`config.mk`:
```
export PLATFORM = ihp-sg13g2
export DESIGN_NAME = prog_clk_divider
export DESIGN_NICKNAME = d
export VERILOG_FILES = /design/src/rtl/clk_div_pkg.sv /design/src/rtl/clk_div_channel.sv /design/src/rtl/prog_clk_divider.sv
export SDC_FILE = /design/constraint.sdc
export NUM_CORES = 1
export LEC_CHECK = 0
export BUFFER_PORTS_ARGS = -buffer_cell sg13g2_buf_1
export CAP_MARGIN = 20
export CORE_MARGIN = 24
export CORE_UTILIZATION = 60
export CTS_CLUSTER_DIAMETER = 150
export DETAILED_ROUTE_END_ITERATION = 10
export GPL_TIMING_DRIVEN = 0
export HOLD_SLACK_MARGIN = 0.15
export PLACE_DENSITY = 0.78
export RECOVER_POWER = 25
export SLEW_MARGIN = 25
export SYNTH_ARGS = -nofsm -noshare
export SYNTH_HDL_FRONTEND = slang
export SYNTH_SLANG_ARGS = --single-unit
```
`constraint.sdc`:
```
create_clock -name clk -period 3.1 [get_ports clk]
set_clock_uncertainty 0.15 [all_clocks]
set_input_delay 0.155 -clock clk [delete_from_list [all_inputs] [get_ports clk]]
set_output_delay 0.155 -clock clk [all_outputs]
set_load 0.05 [all_outputs]
```
`src/rtl/clk_div_pkg.sv`:
```
// Shared constants and helpers for the programmable clock divider.
package clk_div_pkg;

    localparam int DIV_W_DEFAULT = 16;

    // High phase length of a period of n cycles
    function automatic logic [31:0] half_period(input logic [31:0] n);
        return n >> 1;
    endfunction

    function automatic int ch_idx_w(input int num_ch);
        return (num_ch > 1) ? $clog2(num_ch) : 1;
    endfunction

endpackage

```
`src/rtl/clk_div_channel.sv`:
```
// One divider channel: active/shadow divisor, counter and registered outputs.
module clk_div_channel
    import clk_div_pkg::*;
#(
    parameter int DIV_W     = DIV_W_DEFAULT,
    parameter int RESET_DIV = 2
) (
    input  logic             clk,
    input  logic             rst_n,
    input  logic             wr_en,
    input  logic [DIV_W-1:0] wr_div,
    input  logic             en,
    input  logic             sync,
    output logic             clkout,
    output logic             tick,
    output logic             pending
);

    localparam logic [DIV_W-1:0] ONE = DIV_W'(1);

    logic [DIV_W-1:0] div_q, shadow_q, cnt_q;
    logic [DIV_W-1:0] div_d, shadow_d, cnt_d;
    logic             run_q, run_d, pend_d, boundary, clk_d, tick_d;
    logic [31:0]      h;

    always_comb begin
        div_d    = div_q;
        shadow_d = shadow_q;
        pend_d   = pending;
        cnt_d    = '0;
        run_d    = 1'b0;
        boundary = 1'b0;
        if (run_q) begin
            boundary = sync || (cnt_q == div_q - ONE);
            if (!en) begin
                if (wr_en)        div_d = wr_div;
                else if (pending) div_d = shadow_q;
                pend_d = 1'b0;
            end else if (boundary) begin
                if (pending) div_d = shadow_q;
                pend_d = 1'b0;
                // A write landing on the boundary waits for the next one
                if (wr_en) begin
                    shadow_d = wr_div;
                    pend_d   = 1'b1;
                end
                run_d = (div_d != '0);
            end else begin
                cnt_d = cnt_q + ONE;
                run_d = 1'b1;
                if (wr_en) begin
                    shadow_d = wr_div;
                    pend_d   = 1'b1;
                end
            end
        end else begin
            // Halted: writes (or a shadow stranded by a divide-by-0 halt) load directly
            if (wr_en)        div_d = wr_div;
            else if (pending) div_d = shadow_q;
            pend_d = 1'b0;
            run_d  = en && (div_d != '0);
        end
        h      = half_period(32'(div_d));
        clk_d  = run_d && (32'(cnt_d) < h);
        tick_d = run_d && (cnt_d == div_d - ONE);
    end

    always_ff @(posedge clk) begin
        if (!rst_n) begin
            div_q    <= DIV_W'(RESET_DIV);
            shadow_q <= DIV_W'(RESET_DIV);
            pending  <= 1'b0;
            cnt_q    <= '0;
            run_q    <= 1'b0;
            clkout   <= 1'b0;
            tick     <= 1'b0;
        end else begin
            div_q    <= div_d;
            shadow_q <= shadow_d;
            pending  <= pend_d;
            cnt_q    <= cnt_d;
            run_q    <= run_d;
            clkout   <= clk_d;
            tick     <= tick_d;
        end
    end

endmodule

```
`src/rtl/prog_clk_divider.sv`:
```
// Multi-channel programmable clock divider with shared config bus and sync.
module prog_clk_divider
    import clk_div_pkg::*;
#(
    parameter int NUM_CH    = 4,
    parameter int DIV_W     = DIV_W_DEFAULT,
    parameter int RESET_DIV = 2,
    localparam int CH_W     = ch_idx_w(NUM_CH)
) (
    input  logic              clk,
    input  logic              rst_n,
    input  logic              cfg_we,
    input  logic [CH_W-1:0]   cfg_ch,
    input  logic [DIV_W-1:0]  cfg_div,
    input  logic [NUM_CH-1:0] ch_en,
    input  logic              sync,
    output logic [NUM_CH-1:0] clkout,
    output logic [NUM_CH-1:0] tick,
    output logic [NUM_CH-1:0] pending
);

    // Only indices below NUM_CH are decoded, so out-of-range writes are dropped
    for (genvar i = 0; i < NUM_CH; i++) begin : g_ch
        logic sel;
        assign sel = cfg_we && (cfg_ch == CH_W'(i));

        clk_div_channel #(
            .DIV_W     (DIV_W),
            .RESET_DIV (RESET_DIV)
        ) u_ch (
            .clk     (clk),
            .rst_n   (rst_n),
            .wr_en   (sel),
            .wr_div  (cfg_div),
            .en      (ch_en[i]),
            .sync    (sync),
            .clkout  (clkout[i]),
            .tick    (tick[i]),
            .pending (pending[i])
        );
    end

endmodule

```
`ihp-sg13g2_excerpts/config.mk`:
```
# Some lines of ihp-sg13g2/config.mk
# A value set with ?= is a default, which the design's own settings replace.
export DONT_USE_CELLS += \
sg13g2_lgcp_1 \
sg13g2_sighold \
sg13g2_slgcp_1 \
sg13g2_dfrbp_2
export CORE_MARGIN ?= 17.5
export PLACE_DENSITY ?= 0.65
export MIN_ROUTING_LAYER    ?= Metal2
export MAX_ROUTING_LAYER    ?= Metal5
```
`ihp-sg13g2_excerpts/tech.lef`:
```
# Some lines of ihp-sg13g2/lef/sg13g2_tech.lef
LAYER Metal2
  TYPE ROUTING ;
  DIRECTION VERTICAL ;
  PITCH 0.48 ;
  WIDTH 0.20 ;
END Metal2
LAYER Metal3
  TYPE ROUTING ;
  DIRECTION HORIZONTAL ;
  PITCH 0.42 ;
  WIDTH 0.20 ;
END Metal3
LAYER Metal4
  TYPE ROUTING ;
  DIRECTION VERTICAL ;
  PITCH 0.48 ;
  WIDTH 0.20 ;
END Metal4
LAYER Metal5
  TYPE ROUTING ;
  DIRECTION HORIZONTAL ;
  PITCH 0.42 ;
  WIDTH 0.20 ;
END Metal5
# Some lines of ihp-sg13g2/lef/sg13g2_stdcell.lef
SITE CoreSite
  CLASS CORE ;
  SIZE 0.48 BY 3.78 ;
END CoreSite
```
`ihp-sg13g2_excerpts/setRC.tcl`:
```
# Some lines of ihp-sg13g2/setRC.tcl
# kohm/um and pF/um, for estimates until the routed wires are extracted.
set_layer_rc -layer Metal2 -resistance 2.53519E-03 -capacitance 1.69121E-04
set_layer_rc -layer Metal3 -resistance 1.54329E-03 -capacitance 1.82832E-04
set_layer_rc -layer Metal4 -resistance 6.31424E-04 -capacitance 1.66454E-04
set_layer_rc -layer Metal5 -resistance 6.84051E-04 -capacitance 8.57431E-05
set_wire_rc -signal -resistance 2.07259E-03 -capacitance 1.73072E-04
set_wire_rc -clock -resistance 2.48603E-03 -capacitance 1.44812E-04
```
`ihp-sg13g2_excerpts/cells.lib`:
```
/* Parts of the Liberty data used for synthesis and timing (excerpt, values as in the source).
   Cells: for some kinds of gate, the type with the most total area after synthesis of run 1. It
   also covers part of the worst setup path after synthesis of run 1. Delay tables are given for
   some arcs of that path. Further tables are examples, with their first few index points only.
   Everything else is left out. */
/* ihp-sg13g2/lib/sg13g2_stdcell_typ_1p20V_25C.lib */
library (sg13g2_stdcell_typ_1p20V_25C) {
  delay_model : table_lookup;
  capacitive_load_unit (1,pf);
  leakage_power_unit : "1pW";
  time_unit : "1ns";
  voltage_unit : "1V";
  nom_temperature : 25;
  nom_voltage : 1.2;
  operating_conditions (sg13g2_stdcell_typ_1p20V_25C) {
    process : 1;
    temperature : 25;
    voltage : 1.2;
  }
  power_lut_template (POWER_7x7ds1) {
    variable_1 : input_transition_time;
    variable_2 : total_output_net_capacitance;
  }
  lu_table_template (TIMING_DELAY_7x7ds1) {
    variable_1 : input_net_transition;
    variable_2 : total_output_net_capacitance;
  }
  power_lut_template (passive_POWER_7x1ds1) {
    variable_1 : input_transition_time;
  }
  cell (sg13g2_buf_1) {
    area : 7.2576;
    cell_leakage_power : 110.317;
    pin (X) {
      direction : "output";
      function : "A";
    }
    pin (A) {
      direction : "input";
      capacitance : 0.00226339;
    }
  }
  cell (sg13g2_dfrbpq_1) {
    area : 48.9888;
    cell_leakage_power : 510.516;
    pin (Q) {
      direction : "output";
      function : "IQ";
    }
    pin (CLK) {
      direction : "input";
      capacitance : 0.00276968;
      internal_power () {
        rise_power (passive_POWER_7x1ds1) {
          index_1 ("0.0186, 0.0966, 0.174");
          values ( \
            "0.0110468, 0.0106605, 0.0106869" \
          );
        }
      }
    }
    pin (D) {
      direction : "input";
      capacitance : 0.00141962;
    }
    pin (RESET_B) {
      direction : "input";
      capacitance : 0.00508666;
    }
    ff (IQ,IQN) {
      clear : "RESET_B'";
      clocked_on : "CLK";
      next_state : "D";
    }
  }
  cell (sg13g2_mux2_1) {
    area : 18.144;
    cell_leakage_power : 246.339;
    pin (X) {
      direction : "output";
      function : "(!S*A0)+(S*A1)";
      internal_power () {
        related_pin : "S";
        rise_power (POWER_7x7ds1) {
          index_1 ("0.0186, 0.0966");
          index_2 ("0.001, 0.0234");
          values ( \
            "0.00907677, 0.00945737", \
            "0.00898543, 0.00934673" \
          );
        }
      }
    }
    pin (A0) {
      direction : "input";
      capacitance : 0.00278055;
    }
    pin (A1) {
      direction : "input";
      capacitance : 0.00288461;
    }
    pin (S) {
      direction : "input";
      capacitance : 0.00505031;
    }
  }
  cell (sg13g2_nor2_1) {
    area : 7.2576;
    cell_leakage_power : 82.9235;
    pin (Y) {
      direction : "output";
      function : "!(A+B)";
      timing () {
        related_pin : "A";
        timing_sense : negative_unate;
        timing_type : combinational;
        cell_rise (TIMING_DELAY_7x7ds1) {
          index_1 ("0.0186, 0.0966, 0.174, 0.3294, 0.6408, 1.263, 2.5074");
          index_2 ("0.001, 0.0234, 0.039, 0.0648, 0.108, 0.18, 0.3");
          values ( \
            "0.0419479, 0.172917, 0.262696, 0.410879, 0.65908, 1.07259, 1.76256", \
            "0.0656106, 0.20404, 0.294121, 0.442904, 0.691418, 1.10509, 1.79543", \
            "0.078468, 0.231196, 0.322426, 0.471306, 0.720053, 1.13415, 1.82326", \
            "0.0942048, 0.278964, 0.376611, 0.528871, 0.778382, 1.19248, 1.88214", \
            "0.113173, 0.354733, 0.468592, 0.635964, 0.89528, 1.31255, 2.0027", \
            "0.138483, 0.462657, 0.607311, 0.806095, 1.09842, 1.54006, 2.23976", \
            "0.171975, 0.607649, 0.801928, 1.06065, 1.41535, 1.92632, 2.68189" \
          );
        }
      }
    }
    pin (A) {
      direction : "input";
      capacitance : 0.00304068;
    }
    pin (B) {
      direction : "input";
      capacitance : 0.00291906;
    }
  }
  cell (sg13g2_xnor2_1) {
    area : 14.5152;
    pin (Y) {
      direction : "output";
      function : "!(A^B)";
      timing () {
        related_pin : "B";
        timing_sense : non_unate;
        timing_type : combinational;
        cell_fall (TIMING_DELAY_7x7ds1) {
          index_1 ("0.0186, 0.0966, 0.174, 0.3294, 0.6408, 1.263, 2.5074");
          index_2 ("0.001, 0.0234, 0.039, 0.0648, 0.108, 0.18, 0.3");
          values ( \
            "0.0417193, 0.137047, 0.201079, 0.306714, 0.483506, 0.778165, 1.26886", \
            "0.0675306, 0.173567, 0.238452, 0.344595, 0.521668, 0.816716, 1.30723", \
            "0.0833229, 0.204682, 0.272579, 0.380088, 0.557519, 0.852631, 1.3439", \
            "0.103702, 0.256029, 0.332223, 0.44697, 0.62826, 0.924057, 1.41522", \
            "0.127592, 0.335639, 0.429565, 0.561897, 0.759877, 1.06631, 1.56026", \
            "0.154377, 0.452272, 0.576103, 0.743953, 0.978479, 1.3217, 1.84264", \
            "0.190643, 0.607598, 0.784516, 1.01205, 1.31491, 1.73413, 2.3301" \
          );
        }
      }
    }
    pin (A) {
      direction : "input";
      capacitance : 0.00562179;
    }
    pin (B) {
      direction : "input";
      capacitance : 0.00508831;
    }
  }
}
```
### Word-level counts from Yosys, hierarchy flattened

Index checks and enable logic that the tools add are counted.

| storage, ports and cells | value |
|---|---|
| register bits after elaboration | 208 |
| input port bits | 26 |
| logic and storage cells | 168 |

| operators by class | value |
|---|---|
| add/sub/neg operators | 12 |
| $lt $le $gt $ge | 4 |
| equal/unequal tests | 11 |
| muxes and demuxes | 72 |
| reduce and logical (&&, ||, !) cells | 41 |

Operator list:

| kind | number |
|---|---|
| two-way mux 16 bit | 48 |
| == test 16 bit | 8 |
| nonzero test 16 bit | 8 |
| subtractor 16 x 1 -> 16 bit, second input constant | 8 |
| adder 16 x 1 -> 16 bit, second input constant | 4 |
| < comparator 16 x 15 -> 1 bit | 4 |
| two-way mux 1 bit | 24 |
| AND reduction 3 bit | 8 |
| logical AND 1 bit | 16 |
| nonzero test 2 bit | 4 |
| == test 2 bit, second input constant | 2 |
| logical OR 1 bit | 4 |
| == test 2 x 1 -> 1 bit, second input constant | 1 |
| logical NOT 2 bit | 1 |

### Logic depth before layout (Yosys ltp)

Gate-level depths: netlist of run 1.

| logic depth | value |
|---|---|
| depth after elaboration | 12 |
| gate-level depth with buffers | 20 |
| gate-level depth less buffers | 13 |

### Cells and area by module

A second synthesis of run 1 with hierarchy kept.

| unflattened totals | value |
|---|---|
| cell total of the unflattened synthesis | 2725 |
| area, all modules | 35459.3 µm² |

By module, submodules not included:

| module | instances | cells each | area an instance (µm²) | sequential area each (µm²) |
|---|---|---|---|---|
| clk_div_channel at g_ch[0].u_ch ... | 3 | 681 | 8846.7 | 2547.4 |
| clk_div_channel at g_ch[3].u_ch | 1 | 676 | 8857.5 | 2547.4 |
| prog_clk_divider | 1 | 6 | 61.7 | 0.0 |

### Least setup slack after synthesis of run 1

OpenSTA, ideal clock, no wires.

| path | value |
|---|---|
| path kind | reg-to-reg |
| start | reg g_ch[0].u_ch.div_q[0] |
| end | reg g_ch[0].u_ch.tick |
| library setup time | 0.138 ns |
| arrival time | 2.535 ns |
| path slack | 0.277 ns |
| cell stages (with the launch flop) | 21 |
| path buffers | 7 |
| period minus slack after synthesis | 2.823 ns |
| cell sequence | dfrbpq_1 > buf_8 > or4_1 > buf_1 > nor2_1 > xnor2_1 > and3_1 > and4_1 > buf_8 > a21oi_2 > buf_8 > a221oi_1 > buf_2 > nand4_1 > buf_4 > nor4_2 > and3_1 > buf_2 > xnor2_1 > or3_1 > a221oi_1 |

| on the way | value |
|---|---|
| cells in the longest elaborated chain, start to end | 10 |
| elaborated cells between the ends (all ways) | 24 |
| classes of those cells | add/sub: 2; eq/ne: 2; mux: 15; reduce/logical: 5 |

Ends and longest elaborated chain:

| element | RTL line | RTL |
|---|---|---|
| start, declared | clk_div_channel.sv:21 | `logic [DIV_W-1:0] div_q, shadow_q, cnt_q;` |
| start signal, assigned | clk_div_channel.sv:70 | `div_q <= DIV_W'(RESET_DIV);` |
| start signal, assigned | clk_div_channel.sv:78 | `div_q <= div_d;` |
| parallel branches: the longest is 9 deep, another holds subtractor 16 x 1 -> 16 bit | -- |  |
| logical AND 1 bit * | clk_div_channel.sv:65 | `tick_d = run_d && (cnt_d == div_d - ONE);` |
| end signal, assigned | clk_div_channel.sv:84 | `tick <= tick_d;` |
| end, declared | clk_div_channel.sv:15 | `output logic tick,` |

Mark *: on every way between the ends. The select of a mux whose other input is x is not followed.
A chain may end at the register's enable or synchronous reset.

### Worst setup path after layout of run 1

| path | value |
|---|---|
| start | reg g_ch[1].u_ch.div_q[6] |
| end | reg g_ch[1].u_ch.tick |

| on the way | value |
|---|---|
| cells in the longest elaborated chain, start to end | 10 |
| elaborated cells between the ends (all ways) | 24 |
| classes of those cells | add/sub: 2; eq/ne: 2; mux: 15; reduce/logical: 5 |

Ends and longest elaborated chain:

| element | RTL line |
|---|---|
| start, declared | clk_div_channel.sv:21 |
| start signal, assigned | clk_div_channel.sv:70 |
| start signal, assigned | clk_div_channel.sv:78 |
| parallel branches: the longest is 9 deep, another holds subtractor 16 x 1 -> 16 bit | -- |
| logical AND 1 bit * | clk_div_channel.sv:65 |
| end signal, assigned | clk_div_channel.sv:84 |
| end, declared | clk_div_channel.sv:15 |

Marks and branches as above.

### Cells and area after synthesis of run 1, for the excerpt's cell types

Cells by type:

| cell | number | area of all instances (µm²) |
|---|---|---|
| dfrbpq_1 | 208 | 10189.7 |
| mux2_1 | 126 | 2286.1 |
| nor2_1 | 310 | 2249.9 |
| buf_1 | 299 | 2170.0 |
| xnor2_1 | 97 | 1408.0 |
| types not in the excerpt (31) | 1580 | 15672.9 |
| total | 2620 | 33976.5 |

### Worst setup path after synthesis of run 1, arc by arc

OpenSTA, ideal clock, no wires.

| start of the path | value |
|---|---|
| path kind | reg-to-reg |
| clock arrival at the launching flip-flop | 0.0000 ns |

Arcs:

| cell | pins | edge in and out | input transition (ns) | output load (pF) | cell delay (ns) |
|---|---|---|---|---|---|
| dfrbpq_1 | CLK -> Q | rise -> fall | 0.0000 | 0.0084 | 0.1635 |
| buf_8 | A -> X | fall -> fall | 0.0358 | 0.0278 | 0.0807 |
| or4_1 | A -> X | fall -> fall | 0.0265 | 0.0022 | 0.1938 |
| buf_1 | A -> X | fall -> fall | 0.0396 | 0.0171 | 0.1016 |
| nor2_1 | A -> Y | fall -> rise | 0.0618 | 0.0111 | 0.1162 |
| xnor2_1 | A -> Y | rise -> rise | 0.1118 | 0.0026 | 0.1129 |
| and3_1 | C -> X | rise -> rise | 0.0609 | 0.0057 | 0.1345 |
| and4_1 | D -> X | rise -> rise | 0.0434 | 0.0087 | 0.1771 |
| buf_8 | A -> X | rise -> rise | 0.0618 | 0.0264 | 0.0868 |
| a21oi_2 | A2 -> Y | rise -> fall | 0.0285 | 0.0084 | 0.0602 |
| buf_8 | A -> X | fall -> fall | 0.0524 | 0.0288 | 0.0890 |
| a221oi_1 | A2 -> Y | fall -> rise | 0.0274 | 0.0027 | 0.1369 |
| buf_2 | A -> X | rise -> rise | 0.1038 | 0.0178 | 0.1219 |
| nand4_1 | D -> Y | rise -> fall | 0.0503 | 0.0036 | 0.1138 |
| buf_4 | A -> X | fall -> fall | 0.0841 | 0.0244 | 0.1103 |
| nor4_2 | B -> Y | fall -> rise | 0.0354 | 0.0153 | 0.1979 |
| and3_1 | C -> X | rise -> rise | 0.1912 | 0.0027 | 0.1621 |
| buf_2 | A -> X | rise -> rise | 0.0334 | 0.0107 | 0.0780 |
| xnor2_1 | B -> Y | rise -> fall | 0.0343 | 0.0023 | 0.0526 |
| or3_1 | C -> X | fall -> fall | 0.0440 | 0.0030 | 0.1285 |
| a221oi_1 | B2 -> Y | fall -> rise | 0.0343 | 0.0014 | 0.1168 |

| end of the path | value |
|---|---|
| arrival time | 2.5352 ns |
| data required time | 2.8120 ns |
| path slack | 0.2768 ns |

==> metrics.yaml, run 1 <==
placement:
  place_ws_ns: -0.745
  dp_cells: 2994
  io_buffers: 17
  placed_cell_area_mm2: 0.0367
  hpwl_mm: 68.1
  gp_congestion: 0.499
global_routing:
  grt_pass1_vias: 19500
  grt_pass1_wl_mm: 134
  grt_overflow: 0
  antenna_found_initial: 0
  grt_max_degree: 9
  grt_use_total_pct: 13.7
logic_synthesis:
  syn_inst: 2620
  netlist.area_leader.share_pct: 30.0
  synth-seq-area-share_pct: 30.0
  syn_avg_cell_area_um2: 13.0
  synth_area_leaders: "dfrbpq_1 (30%), mux2_1 (6.7%), nor2_1 (6.6%), buf_1 (6.4%), o21ai_1 (4.9%)"
  ys_warn_count: 1
  yosys.area.top_type: "dfrbpq_1"
  syn_area_mm2: 0.0340
  ys_types: 36
  ys_seq_elements: 208
sta:
  slew_viol_final: 0
  min_period_over_period_pct: 103
  holdWs_ns: 0.164
  drv_fanout: 0
  fmax_mhz: 312
  fin_crit_ns: 3.21
  setup_ws_ns: -0.106
  hold_viol: 0
  worstMarginPinSlew_ns: 0.375
  max_slew_margin_pct: 85.1
  grt_setup_unrepaired: "true"
  finalSetupViolCount: 6
clock_network:
  cts-root-buf: "buf_8"
  cts_buffers: 31
  cts_max_level: 2
  cts_buffer_depth: 3
  cts_sinks: 208
  clk_latency_ns: 0.32
  cts_tree: "built"
  path_clk_slew_ns: 0.03
die:
  initial_utilization_pct: 61.0
  ioPinCount: 38
  design.die.area_mm2: 0.0818
  n_tap_cell: 0
  coreArea_mm2: 0.0557
  die_y_um: 286
  rows: 62
  die_w_um: 286
critical_path:
  cp_slowest_cell: "nor4_1"
  path_cells: "buf_8, nor4_1, nand4_1, buf_1, nor4_1, xnor2_1, buf_1, nand4_1, buf_2, o21ai_1, buf_1, buf_8, mux2_1, mux2_2, or4_1, nor3_2, mux2_1, a221oi_1, nor4_2"
  crit_fanout: 6
  cp.required_ns: 3.14
  reg2reg_to: "g_ch[1].u_ch.tick"
  worstReg2RegStart: "g_ch[1].u_ch.div_q[6]"
  cp_common_cell: "buf_1"
  worst-endpoint-arrival_ns: 3.25
  rr_worst_depth: 19
  crit_type: "reg -> reg"
  end_kind: "flip-flop"
  r2r_setup_slack_ns: -0.11
  slowest_delay_ns: 0.28
  start_kind: "flip-flop"
layout:
  finalNetCount: 3192
  area_growth_pct: 18.4
  fillCellCount: 2741
  drive_gt1_share_pct: 7.77
  design_area_mm2: 0.0402
  final_cells: 3166
  diodes: 0
drt:
  dr.pass1.iters: 5
  drcViolationCount: 0
  ant_nets: 0
  drt_iter0_drc: 1957
  avgRoutedWirePerCell_um: 28.0
  postRouteWirelength_mm: 88.7
  viasPerCell: 6.64
  via_count: 21000
min_path:
  hold_path_class: "in -> reg"
  min_from: "rst_n"
  holdPathStages: 3
  holdPathEnd: "g_ch[2].u_ch.run_q"
power:
  max-vdd-ir-drop_mv: 7.18
  power_density_mw_per_mm2: 178
  leakagePower_nw: 1180
run_status:
  violations: "negative setup slack"
  status: "finished with violations"
run:
  maxCapViolCount: 0
==> repair_timing <==
action	CTS	global route
resized for setup	108	102
endpoints found under the hold margin	35	0
setup buffers	68	88
pin swaps	44	93
hold buffers	23	0
setup endpoints to repair	27	24
==> flip-flops by register name (all words and copies together), names as in the netlist <==
register,count
g_ch.u_ch.cnt_q,64
g_ch.u_ch.div_q,64
g_ch.u_ch.shadow_q,64
g_ch.u_ch.clkout,4
g_ch.u_ch.pending,4
g_ch.u_ch.run_q,4
g_ch.u_ch.tick,4
==> cells in the final DEF (no fill, tap or decap), types with 41 or more instances in the layout <==
cell type / netlist / layout
a21oi_1: 181 / 173
a221oi_1: 77 / 77
a22oi_1: 46 / 46
and2_1: 70 / 69
buf_1: 299 / 526
buf_2: 52 / 76
dfrbpq_1: 208 / 202
inv_1: 66 / 65
mux2_1: 126 / 122
nand2_1: 208 / 199
nand2b_1: 60 / 58
nand3_1: 86 / 86
nand4_1: 43 / 43
nor2_1: 310 / 305
nor2b_1: 77 / 76
nor3_1: 106 / 93
nor4_1: 47 / 41
o21ai_1: 185 / 185
tiehi: 1 / 208
xnor2_1: 97 / 97
xor2_1: 65 / 65
==> worst max-delay path by stage <==
stage                           from                end  slack (ns)
3_5_place_dp   g_ch[0].u_ch.div_q[1]  g_ch[0].u_ch.tick       -0.74
6_report       g_ch[1].u_ch.div_q[6]  g_ch[1].u_ch.tick       -0.11
2_1_floorplan  g_ch[0].u_ch.div_q[0]  g_ch[0].u_ch.tick        0.28
5_1_grt        g_ch[1].u_ch.div_q[6]  g_ch[1].u_ch.tick       -0.30
3_3_place_gp   g_ch[0].u_ch.div_q[0]  g_ch[0].u_ch.tick       -0.24
4_1_cts        g_ch[3].u_ch.div_q[2]  g_ch[3].u_ch.tick       -0.06
==> cell usage after synthesis, drive strengths merged <==
cell	instances
buf	375
nor2	312
nand2	209
dfrbpq	208
o21ai	185
a21oi	182
mux2	127
nor3	108
xnor2	97
nand3	86
a221oi	77
nor2b	77
and2	70
inv	66
xor2	65
nand2b	60
nor4	58
a22oi	46
nand4	43
a21o	31
and4	28
and3	27
or2	26
or3	21
nand3b	18
or4	17
tiehi	1
==> layer usage <==
metal | wire (µm) | global-route usage [%] | vias to the layer above
Metal1 | - | - | 9988
Metal2 | 41900 | 34.5 | 9569
Metal3 | 36500 | 20.4 | 1416
Metal4 | 9790 | 1.36 | 44
Metal5 | 405 | 0 | -
==> through the flow <==
stage,total power [W],TNS (ns),utilization [%]
3_3_place_gp,0.00469,-0.970,63.9
5_1_grt,0.00736,-1.88,72.2
2_1_floorplan,0.00448,0,-
4_1_cts,0.00708,-0.126,70.7
3_5_place_dp,0.00476,-7.66,65.9
6_report,0.00717,-0.484,72.2
==> final cells by class <==
class	instances	area [µm²]	area share (%)
sequential	208	10200	25.4
timing repair buffer	343	3290	8.18
clock buffer	33	1390	3.45
buffer	338	2790	6.94
multi-input combinational	1970	20700	51.4
inverter	66	361	0.898
tie	208	1510	3.75
==> critical path: cells and delay by family, from the launching register on <==
family,cells,cell delay [ns]
compound gates,2,0.26
buf+inv,6,0.68
xor+xnor,1,0.13
mux,3,0.48
simple gates,7,1.20
flops,1,0.18
==> kinds of logic (layout without fill, tap and decap cells) <==
kind of cell / after synthesis / in the layout / share of synthesized area [%]
AOI/OAI and AO/OA: 521 / 521 / 15.7
xor gates and xnor gates: 162 / 162 / 6.92
buffers and inverters: 441 / 780 / 9.96
DFF: 208 / 208 / 30.0
muxes: 127 / 127 / 6.79
other: 1 / 208 / 0.0214
and+or+nand+nor: 1160 / 1160 / 30.6
==> where the power goes <==
group,switching [W],internal (W)
combinational,0.000699,0.000498
sequential,0.0000266,0.00369
clock,0.000831,0.00142
total,0.00156,0.00561
(Power assumes the default switching activity.)
==> run 2, diff against run 1 <==
--- a/config.mk
+++ b/config.mk
@@ -8,12 +8,12 @@
 export BUFFER_PORTS_ARGS = -buffer_cell sg13g2_buf_1
 export CAP_MARGIN = 20
 export CORE_MARGIN = 24
-export CORE_UTILIZATION = 60
+export CORE_UTILIZATION = 59
 export CTS_CLUSTER_DIAMETER = 150
 export DETAILED_ROUTE_END_ITERATION = 10
 export GPL_TIMING_DRIVEN = 0
 export HOLD_SLACK_MARGIN = 0.15
-export PLACE_DENSITY = 0.78
+export PLACE_DENSITY = 0.8
 export RECOVER_POWER = 25
 export SLEW_MARGIN = 25
 export SYNTH_ARGS = -nofsm -noshare
==> constraint.sdc (replaced) <==
create_clock -name clk -period 2.6 [get_ports clk]
set_clock_uncertainty 0.15 [all_clocks]
set_input_delay 0.13 -clock clk [delete_from_list [all_inputs] [get_ports clk]]
set_output_delay 0.13 -clock clk [all_outputs]
set_load 0.05 [all_outputs]
==> run 2 against run 1 <==
  * The flow still finishes with violations (negative setup slack)
  * Critical path depth increased by 1
  * First-iteration DRC count up 3.7%
  * Combinational power up 23%
  * Sequential share of layout area fell by 0.25 points
  * Worst setup slack lost 0.49 ns
  * Fmax increased by 0.42%
  * Largest cell class unchanged
  * Clock power increased by 18%
  * Register-to-register slack got worse by 0.49 ns
  * Largest power group unchanged
  * Clock-buffer cell count is the same
  * Hold slack got worse by 0.022 ns
==> metrics.yaml, run 2 (synthesis results as in run 1) <==
power:
  swShare_pct: 21.6
  leakagePower_nw: 1210
  max-vdd-ir-drop_mv: 9.48
  power_switching_w: 0.00185
  p_seq_share_pct: 51.8
  p_clk_share_pct: 31.1
  power_density_mw_per_mm2: 210
  p_int_w: 0.00671
  combPwrFrac_pct: 17.1
critical_path:
  cp.required_ns: 2.62
  r2r_setup_slack_ns: -0.59
  worstReg2RegStart: "g_ch[0].u_ch.div_q[4]"
  slowest_delay_ns: 0.24
  rr_worst_depth: 20
  critPathLaunch: "g_ch[0].u_ch.div_q[4]"
  cp_slowest_cell: "nand4_1"
  worst-endpoint-arrival_ns: 3.22
  crit_fanout: 8
  start_kind: "flip-flop"
  cp_common_cell: "buf_2"
  reg2reg_to: "g_ch[0].u_ch.tick"
  path_cells: "buf_4, buf_2, nor4_2, nand4_1, buf_2, nor4_2, mux2_2, nand4_1, buf_2, buf_1, a221oi_1, and3_1, buf_1, nand2_2, nor4_2, buf_2, mux2_1, o21ai_1, nand4_1, a221oi_1"
  crit_type: "reg -> reg"
  worstSetupEndpoint: "g_ch[0].u_ch.tick"
  end_kind: "flip-flop"
placement:
  gp_congestion: 0.516
  place_ws_ns: -1.18
  io_buffers: 17
  hpwl_mm: 67.9
sta:
  fin_crit_ns: 3.19
  grt_setup_unrepaired: "true"
  hold_viol: 0
  setup_ws_ns: -0.593
  finalSetupViolCount: 25
  fmax_mhz: 313
  max_slew_margin_pct: 85.6
  slew_viol_final: 0
  drv_fanout: 0
  holdWs_ns: 0.143
  min_period_over_period_pct: 123
  worstMarginPinSlew_ns: 0.360
layout:
  diodes: 0
  final_cell_mix: "buf_1 (528), nor2_1 (299), tiehi (208)"
  area_growth_pct: 19.8
  fillCellCount: 2629
  final_common_cell: "buf_1"
  largestRegisters: "g_ch.u_ch.cnt_q (64), g_ch.u_ch.div_q (64), g_ch.u_ch.shadow_q (64)"
  drive_gt1_share_pct: 9.21
  finalNetCount: 3219
clock_network:
  cts-root-buf: "buf_8"
  cts_sinks: 208
  cts_tree: "built"
  path_clk_slew_ns: 0.03
  cts_max_level: 2
  clk_latency_ns: 0.32
  cts_buffers: 31
  cts_buffer_depth: 3
global_routing:
  grt_overflow: 0
  antenna_found_initial: 0
  grt_max_degree: 9
  grt_use_total_pct: 13.9
  grt_pass1_wl_mm: 136
  grt_pass1_vias: 19600
die:
  ioPinCount: 38
  die_y_um: 288
  die_w_um: 288
  rows: 62
  n_tap_cell: 0
  initial_utilization_pct: 60.5
  design.die.area_mm2: 0.0829
  coreArea_mm2: 0.0561
run_status:
  status: "finished with violations"
  violations: "negative setup slack"
drt:
  via_count: 21400
  postRouteWirelength_mm: 90.0
  avgRoutedWirePerCell_um: 28.2
  ant_nets: 0
  viasPerCell: 6.71
  drt_iter0_drc: 2030
  drcViolationCount: 0
  dr.pass1.iters: 8
run:
  maxCapViolCount: 0
min_path:
  min_from: "cfg_div[15]"
  hold_path_class: "in -> reg"
==> run 2: changes by cell type in the layout (fill, tap and decap cells not counted), moves of 3 or more <==
cell and change:
buf_4 -4, nor2_2 +6, a21oi_1 -5, buf_8 +10, dfrbpq_1 -10, nor3_1 +3, nor3_2 -3, dfrbpq_2 +10
nor2_1 -6, buf_2 +18, a21oi_2 +5
==> run 2: power groups by stage <==
stage | combinational (W) | sequential, W | clock, W
6_report | 0.00147 | 0.00443 | 0.00266
3_5_place_dp | 0.00124 | 0.00445 | 0
3_3_place_gp | 0.00115 | 0.00445 | 0
5_1_grt | 0.00158 | 0.00444 | 0.00281
2_1_floorplan | 0.000908 | 0.00445 | 0
4_1_cts | 0.00137 | 0.00443 | 0.00268
==> run 2: layout make-up <==
type	count	area [µm²]	share of cell area (%)
multi-input cells	1970	20700	51.0
flip-flops and latches	208	10200	25.1
repair buffers	380	3670	9.01
plain buffers	328	2820	6.92
tie cells	208	1510	3.71
clock buffers	33	1390	3.41
inverters	66	361	0.887
==> run 2: critical path, delay by kind of cell (launching register included) <==
family          cells  cell delay (ns)
simple gates        8             1.24
buf+inv             7             0.79
compound gates      3             0.37
mux                 2             0.34
flops               1             0.17
==> run 2: per-layer routing <==
layer | global-route usage [%] | vias up | share of wire (%) | wire length [µm]
Metal4 | 1.88 | 42 | 12 | 11200
Metal3 | 20.6 | 1596 | 41 | 37000
Metal5 | 0 | - | 0.22 | 201
Metal2 | 34.7 | 9743 | 46 | 41700
Metal1 | - | 10100 | - | -
==> run 2: worst min path at each step <==
| stage | end | cells past startpoint | slack (ns) |
|---|---|---|---|
| 2_1_floorplan | g_ch[0].u_ch.shadow_q[10] | 2 | 0.14 |
| 3_3_place_gp | g_ch[0].u_ch.shadow_q[13] | 2 | 0.15 |
| 3_5_place_dp | g_ch[3].u_ch.shadow_q[0] | 2 | 0.15 |
| 4_1_cts | g_ch[3].u_ch.shadow_q[0] | 2 | 0.16 |
| 5_1_grt | g_ch[2].u_ch.div_q[15] | 5 | 0.16 |
| 6_report | g_ch[2].u_ch.div_q[15] | 5 | 0.14 |
==> run 2: per-stage QoR <==
| step | instances | power [W] | utilization, % | setup TNS (ns) | instance area [µm²] |
|---|---|---|---|---|---|
| after floorplan | 2827 | 0.00535 | - | -0.476 | 35600 |
| after global placement | 2844 | 0.00560 | 63.6 | -10.70 | 35700 |
| after detailed placement | 2994 | 0.00569 | 65.5 | -33.69 | 36800 |
| after CTS | 3152 | 0.00849 | 71.5 | -2.35 | 40200 |
| after global routing | 3193 | 0.00882 | 72.5 | -8.27 | 40700 |
| final | 3193 | 0.00856 | 72.5 | -4.58 | 40700 |
==> run 2: what timing repair did <==
action                                  4_1_cts  5_1_grt
hold buffers                                 23        0
endpoints found under the setup margin       96       63
gates resized for setup                     192       71
pin swaps                                   101       73
setup buffers                               140       61
endpoints found under the hold margin        48        0
==> run 3, diff against run 2 <==
--- a/config.mk
+++ b/config.mk
@@ -15,6 +15,7 @@
 export HOLD_SLACK_MARGIN = 0.15
 export PLACE_DENSITY = 0.8
 export RECOVER_POWER = 25
+export REMOVE_ABC_BUFFERS = 1
 export SLEW_MARGIN = 25
 export SYNTH_ARGS = -nofsm -noshare
 export SYNTH_HDL_FRONTEND = slang
==> run 3 against run 2 <==
  * The flow still finishes with violations (negative setup slack)
  * Utilization down 3.1 points
  * Fmax up 0.46%
  * Global-route usage down 0.84 points
  * Power down 0.66%
  * Clock-buffer cell count unchanged
  * Non-clock buffer count down 183
  * First-iteration DRC count up 11%
  * Combinational power down 6%
  * Final cell count down 5.7%
  * Clock power about the same
  * Critical path type unchanged
  * Highest routed layer unchanged
==> metrics.yaml, run 3 (synthesis results as in run 1) <==
drt:
  drt_iter0_drc: 2256
  ant_nets: 0
  dr.pass1.iters: 5
  postRouteWirelength_mm: 86.1
  viasPerCell: 6.92
  avgRoutedWirePerCell_um: 28.6
  via_count: 20800
  drcViolationCount: 0
layout:
  drive_gt1_share_pct: 8.64
  final_cell_mix: "buf_1 (389), nor2_1 (303), tiehi (208)"
  final_common_cell: "buf_1"
  largestRegisters: "g_ch.u_ch.cnt_q (64), g_ch.u_ch.div_q (64), g_ch.u_ch.shadow_q (64)"
  diodes: 0
  finalNetCount: 3036
  area_growth_pct: 14.6
global_routing:
  grt_pass1_vias: 18800
  antenna_found_initial: 0
  grt_pass1_wl_mm: 129
  grt_use_total_pct: 13.0
  grt_max_degree: 9
  grt_overflow: 0
run:
  maxCapViolCount: 0
sta:
  setup_ws_ns: -0.578
  fin_crit_ns: 3.18
  worstMarginPinSlew_ns: 0.609
  holdWs_ns: 0.156
  min_period_over_period_pct: 122
  grt_setup_unrepaired: "true"
  slew_viol_final: 0
  drv_fanout: 0
  max_slew_margin_pct: 75.7
  finalSetupViolCount: 8
  fmax_mhz: 315
  hold_viol: 0
run_status:
  status: "finished with violations"
  violations: "negative setup slack"
power:
  power_density_mw_per_mm2: 219
  leakagePower_nw: 1320
  max-vdd-ir-drop_mv: 8.03
die:
  ioPinCount: 38
  design.die.area_mm2: 0.0829
  die_y_um: 288
  die_w_um: 288
  coreArea_mm2: 0.0561
  n_tap_cell: 0
  initial_utilization_pct: 60.5
  rows: 62
critical_path:
  end_kind: "flip-flop"
  slowest_delay_ns: 0.33
  cpLargestDelayFamily: "simple AND/OR/NAND/NOR gates"
  crit_fanout: 5
  worstSetupEndpoint: "g_ch[1].u_ch.tick"
  cp.required_ns: 2.61
  crit_type: "reg -> reg"
  critPathLaunch: "g_ch[1].u_ch.div_q[2]"
  worstReg2RegStart: "g_ch[1].u_ch.div_q[2]"
  crit_cells: 18
  worst-endpoint-arrival_ns: 3.19
  start_kind: "flip-flop"
  cp_slowest_cell: "a221oi_1"
  reg2reg_to: "g_ch[1].u_ch.tick"
  path_cells: "nor4_2, buf_4, nand4_1, buf_2, buf_8, mux2_1, nand3_1, buf_2, nand2_2, o21ai_1, buf_4, a221oi_1, xor2_1, buf_1, a221oi_1, or4_1, or4_1, nor4_2"
  rr_worst_depth: 18
  critPathBufInv: 6
  r2r_setup_slack_ns: -0.58
placement:
  hpwl_mm: 62.0
  place_ws_ns: -1.59
  io_buffers: 37
  gp_congestion: 0.478
clock_network:
  cts_tree: "built"
  cts_buffer_depth: 3
  path_clk_slew_ns: 0.03
  clk_latency_ns: 0.32
  cts_sinks: 208
  cts-root-buf: "buf_8"
  cts_buffers: 31
  cts_max_level: 2
min_path:
  hold_path_class: "reg -> reg"
## run 3: worst min path at each step
stage	end	start	slack (ns)	cells past startpoint
floorplan	g_ch[0].u_ch.div_q[1]	rst_n	0.04	1
global placement	g_ch[1].u_ch.shadow_q[3]	g_ch[1].u_ch.shadow_q[3]	0.15	2
detailed placement	g_ch[1].u_ch.shadow_q[10]	g_ch[1].u_ch.shadow_q[10]	0.15	2
CTS	g_ch[3].u_ch.shadow_q[4]	g_ch[3].u_ch.shadow_q[4]	0.16	2
global route	g_ch[1].u_ch.shadow_q[10]	g_ch[1].u_ch.shadow_q[10]	0.18	2
finish	g_ch[3].u_ch.shadow_q[4]	g_ch[3].u_ch.shadow_q[4]	0.16	2
## run 3: repair_timing
| action | in CTS | in global routing |
|---|---|---|
| endpoints found under the hold margin | 27 | 0 |
| resized for setup | 156 | 75 |
| hold buffers | 15 | 0 |
| pin swaps | 109 | 89 |
| setup endpoints to repair | 70 | 22 |
| setup buffers | 188 | 90 |
## run 3: worst reg2reg max path: stages (launching register included)
cell and delay (ns):
dfrbpq_2 0.20, nor4_2 0.15, buf_4 0.15, nand4_1 0.10
buf_2 0.12, buf_8 0.08, mux2_1 0.13, nand3_1 0.15
buf_2 0.12, nand2_2 0.05, o21ai_1 0.10, buf_4 0.12
a221oi_1 0.33, xor2_1 0.27, buf_1 0.12, a221oi_1 0.09
or4_1 0.21, or4_1 0.21, nor4_2 0.17
## run 3: routing by layer
metal | track usage (%) | vias up | routed length (µm)
Metal1 | - | 9682 | -
Metal2 | 32.7 | 9396 | 39400
Metal3 | 19.2 | 1700 | 35200
Metal4 | 1.71 | 46 | 11200
Metal5 | 0.0460 | - | 313
## run 3: layout make-up
cell class	instances	area, µm²
Timing Repair Buffer	525	4720
Inverter	66	359
Fill cell	2611	17200
Sequential cell	208	10200
Multi-Input combinational cell	1970	20700
Tie cell	208	1510
Clock buffer	33	1390
## run 3: power breakdown
group,total (W),switching [W],internal (W)
Sequential,0.00445,0.0000506,0.00440
Combinational,0.00138,0.000811,0.000566
Clock,0.00268,0.000981,0.00170
## run 3: metrics by stage
| step | util (%) | instance area, µm² | std cells | power (W) | TNS [ns] |
|---|---|---|---|---|---|
| finish | 69.4 | 38900 | 3010 | 0.00851 | -3.08 |
| floorplan | - | 32500 | 2452 | 0.00522 | -3.02 |
| global route | 69.4 | 38900 | 3010 | 0.00872 | -5.30 |
| detailed placement | 61.1 | 34300 | 2707 | 0.00556 | -20.62 |
| global placement | 58.3 | 32700 | 2489 | 0.00546 | -218.97 |
| CTS | 67.8 | 38100 | 2937 | 0.00838 | -2.13 |
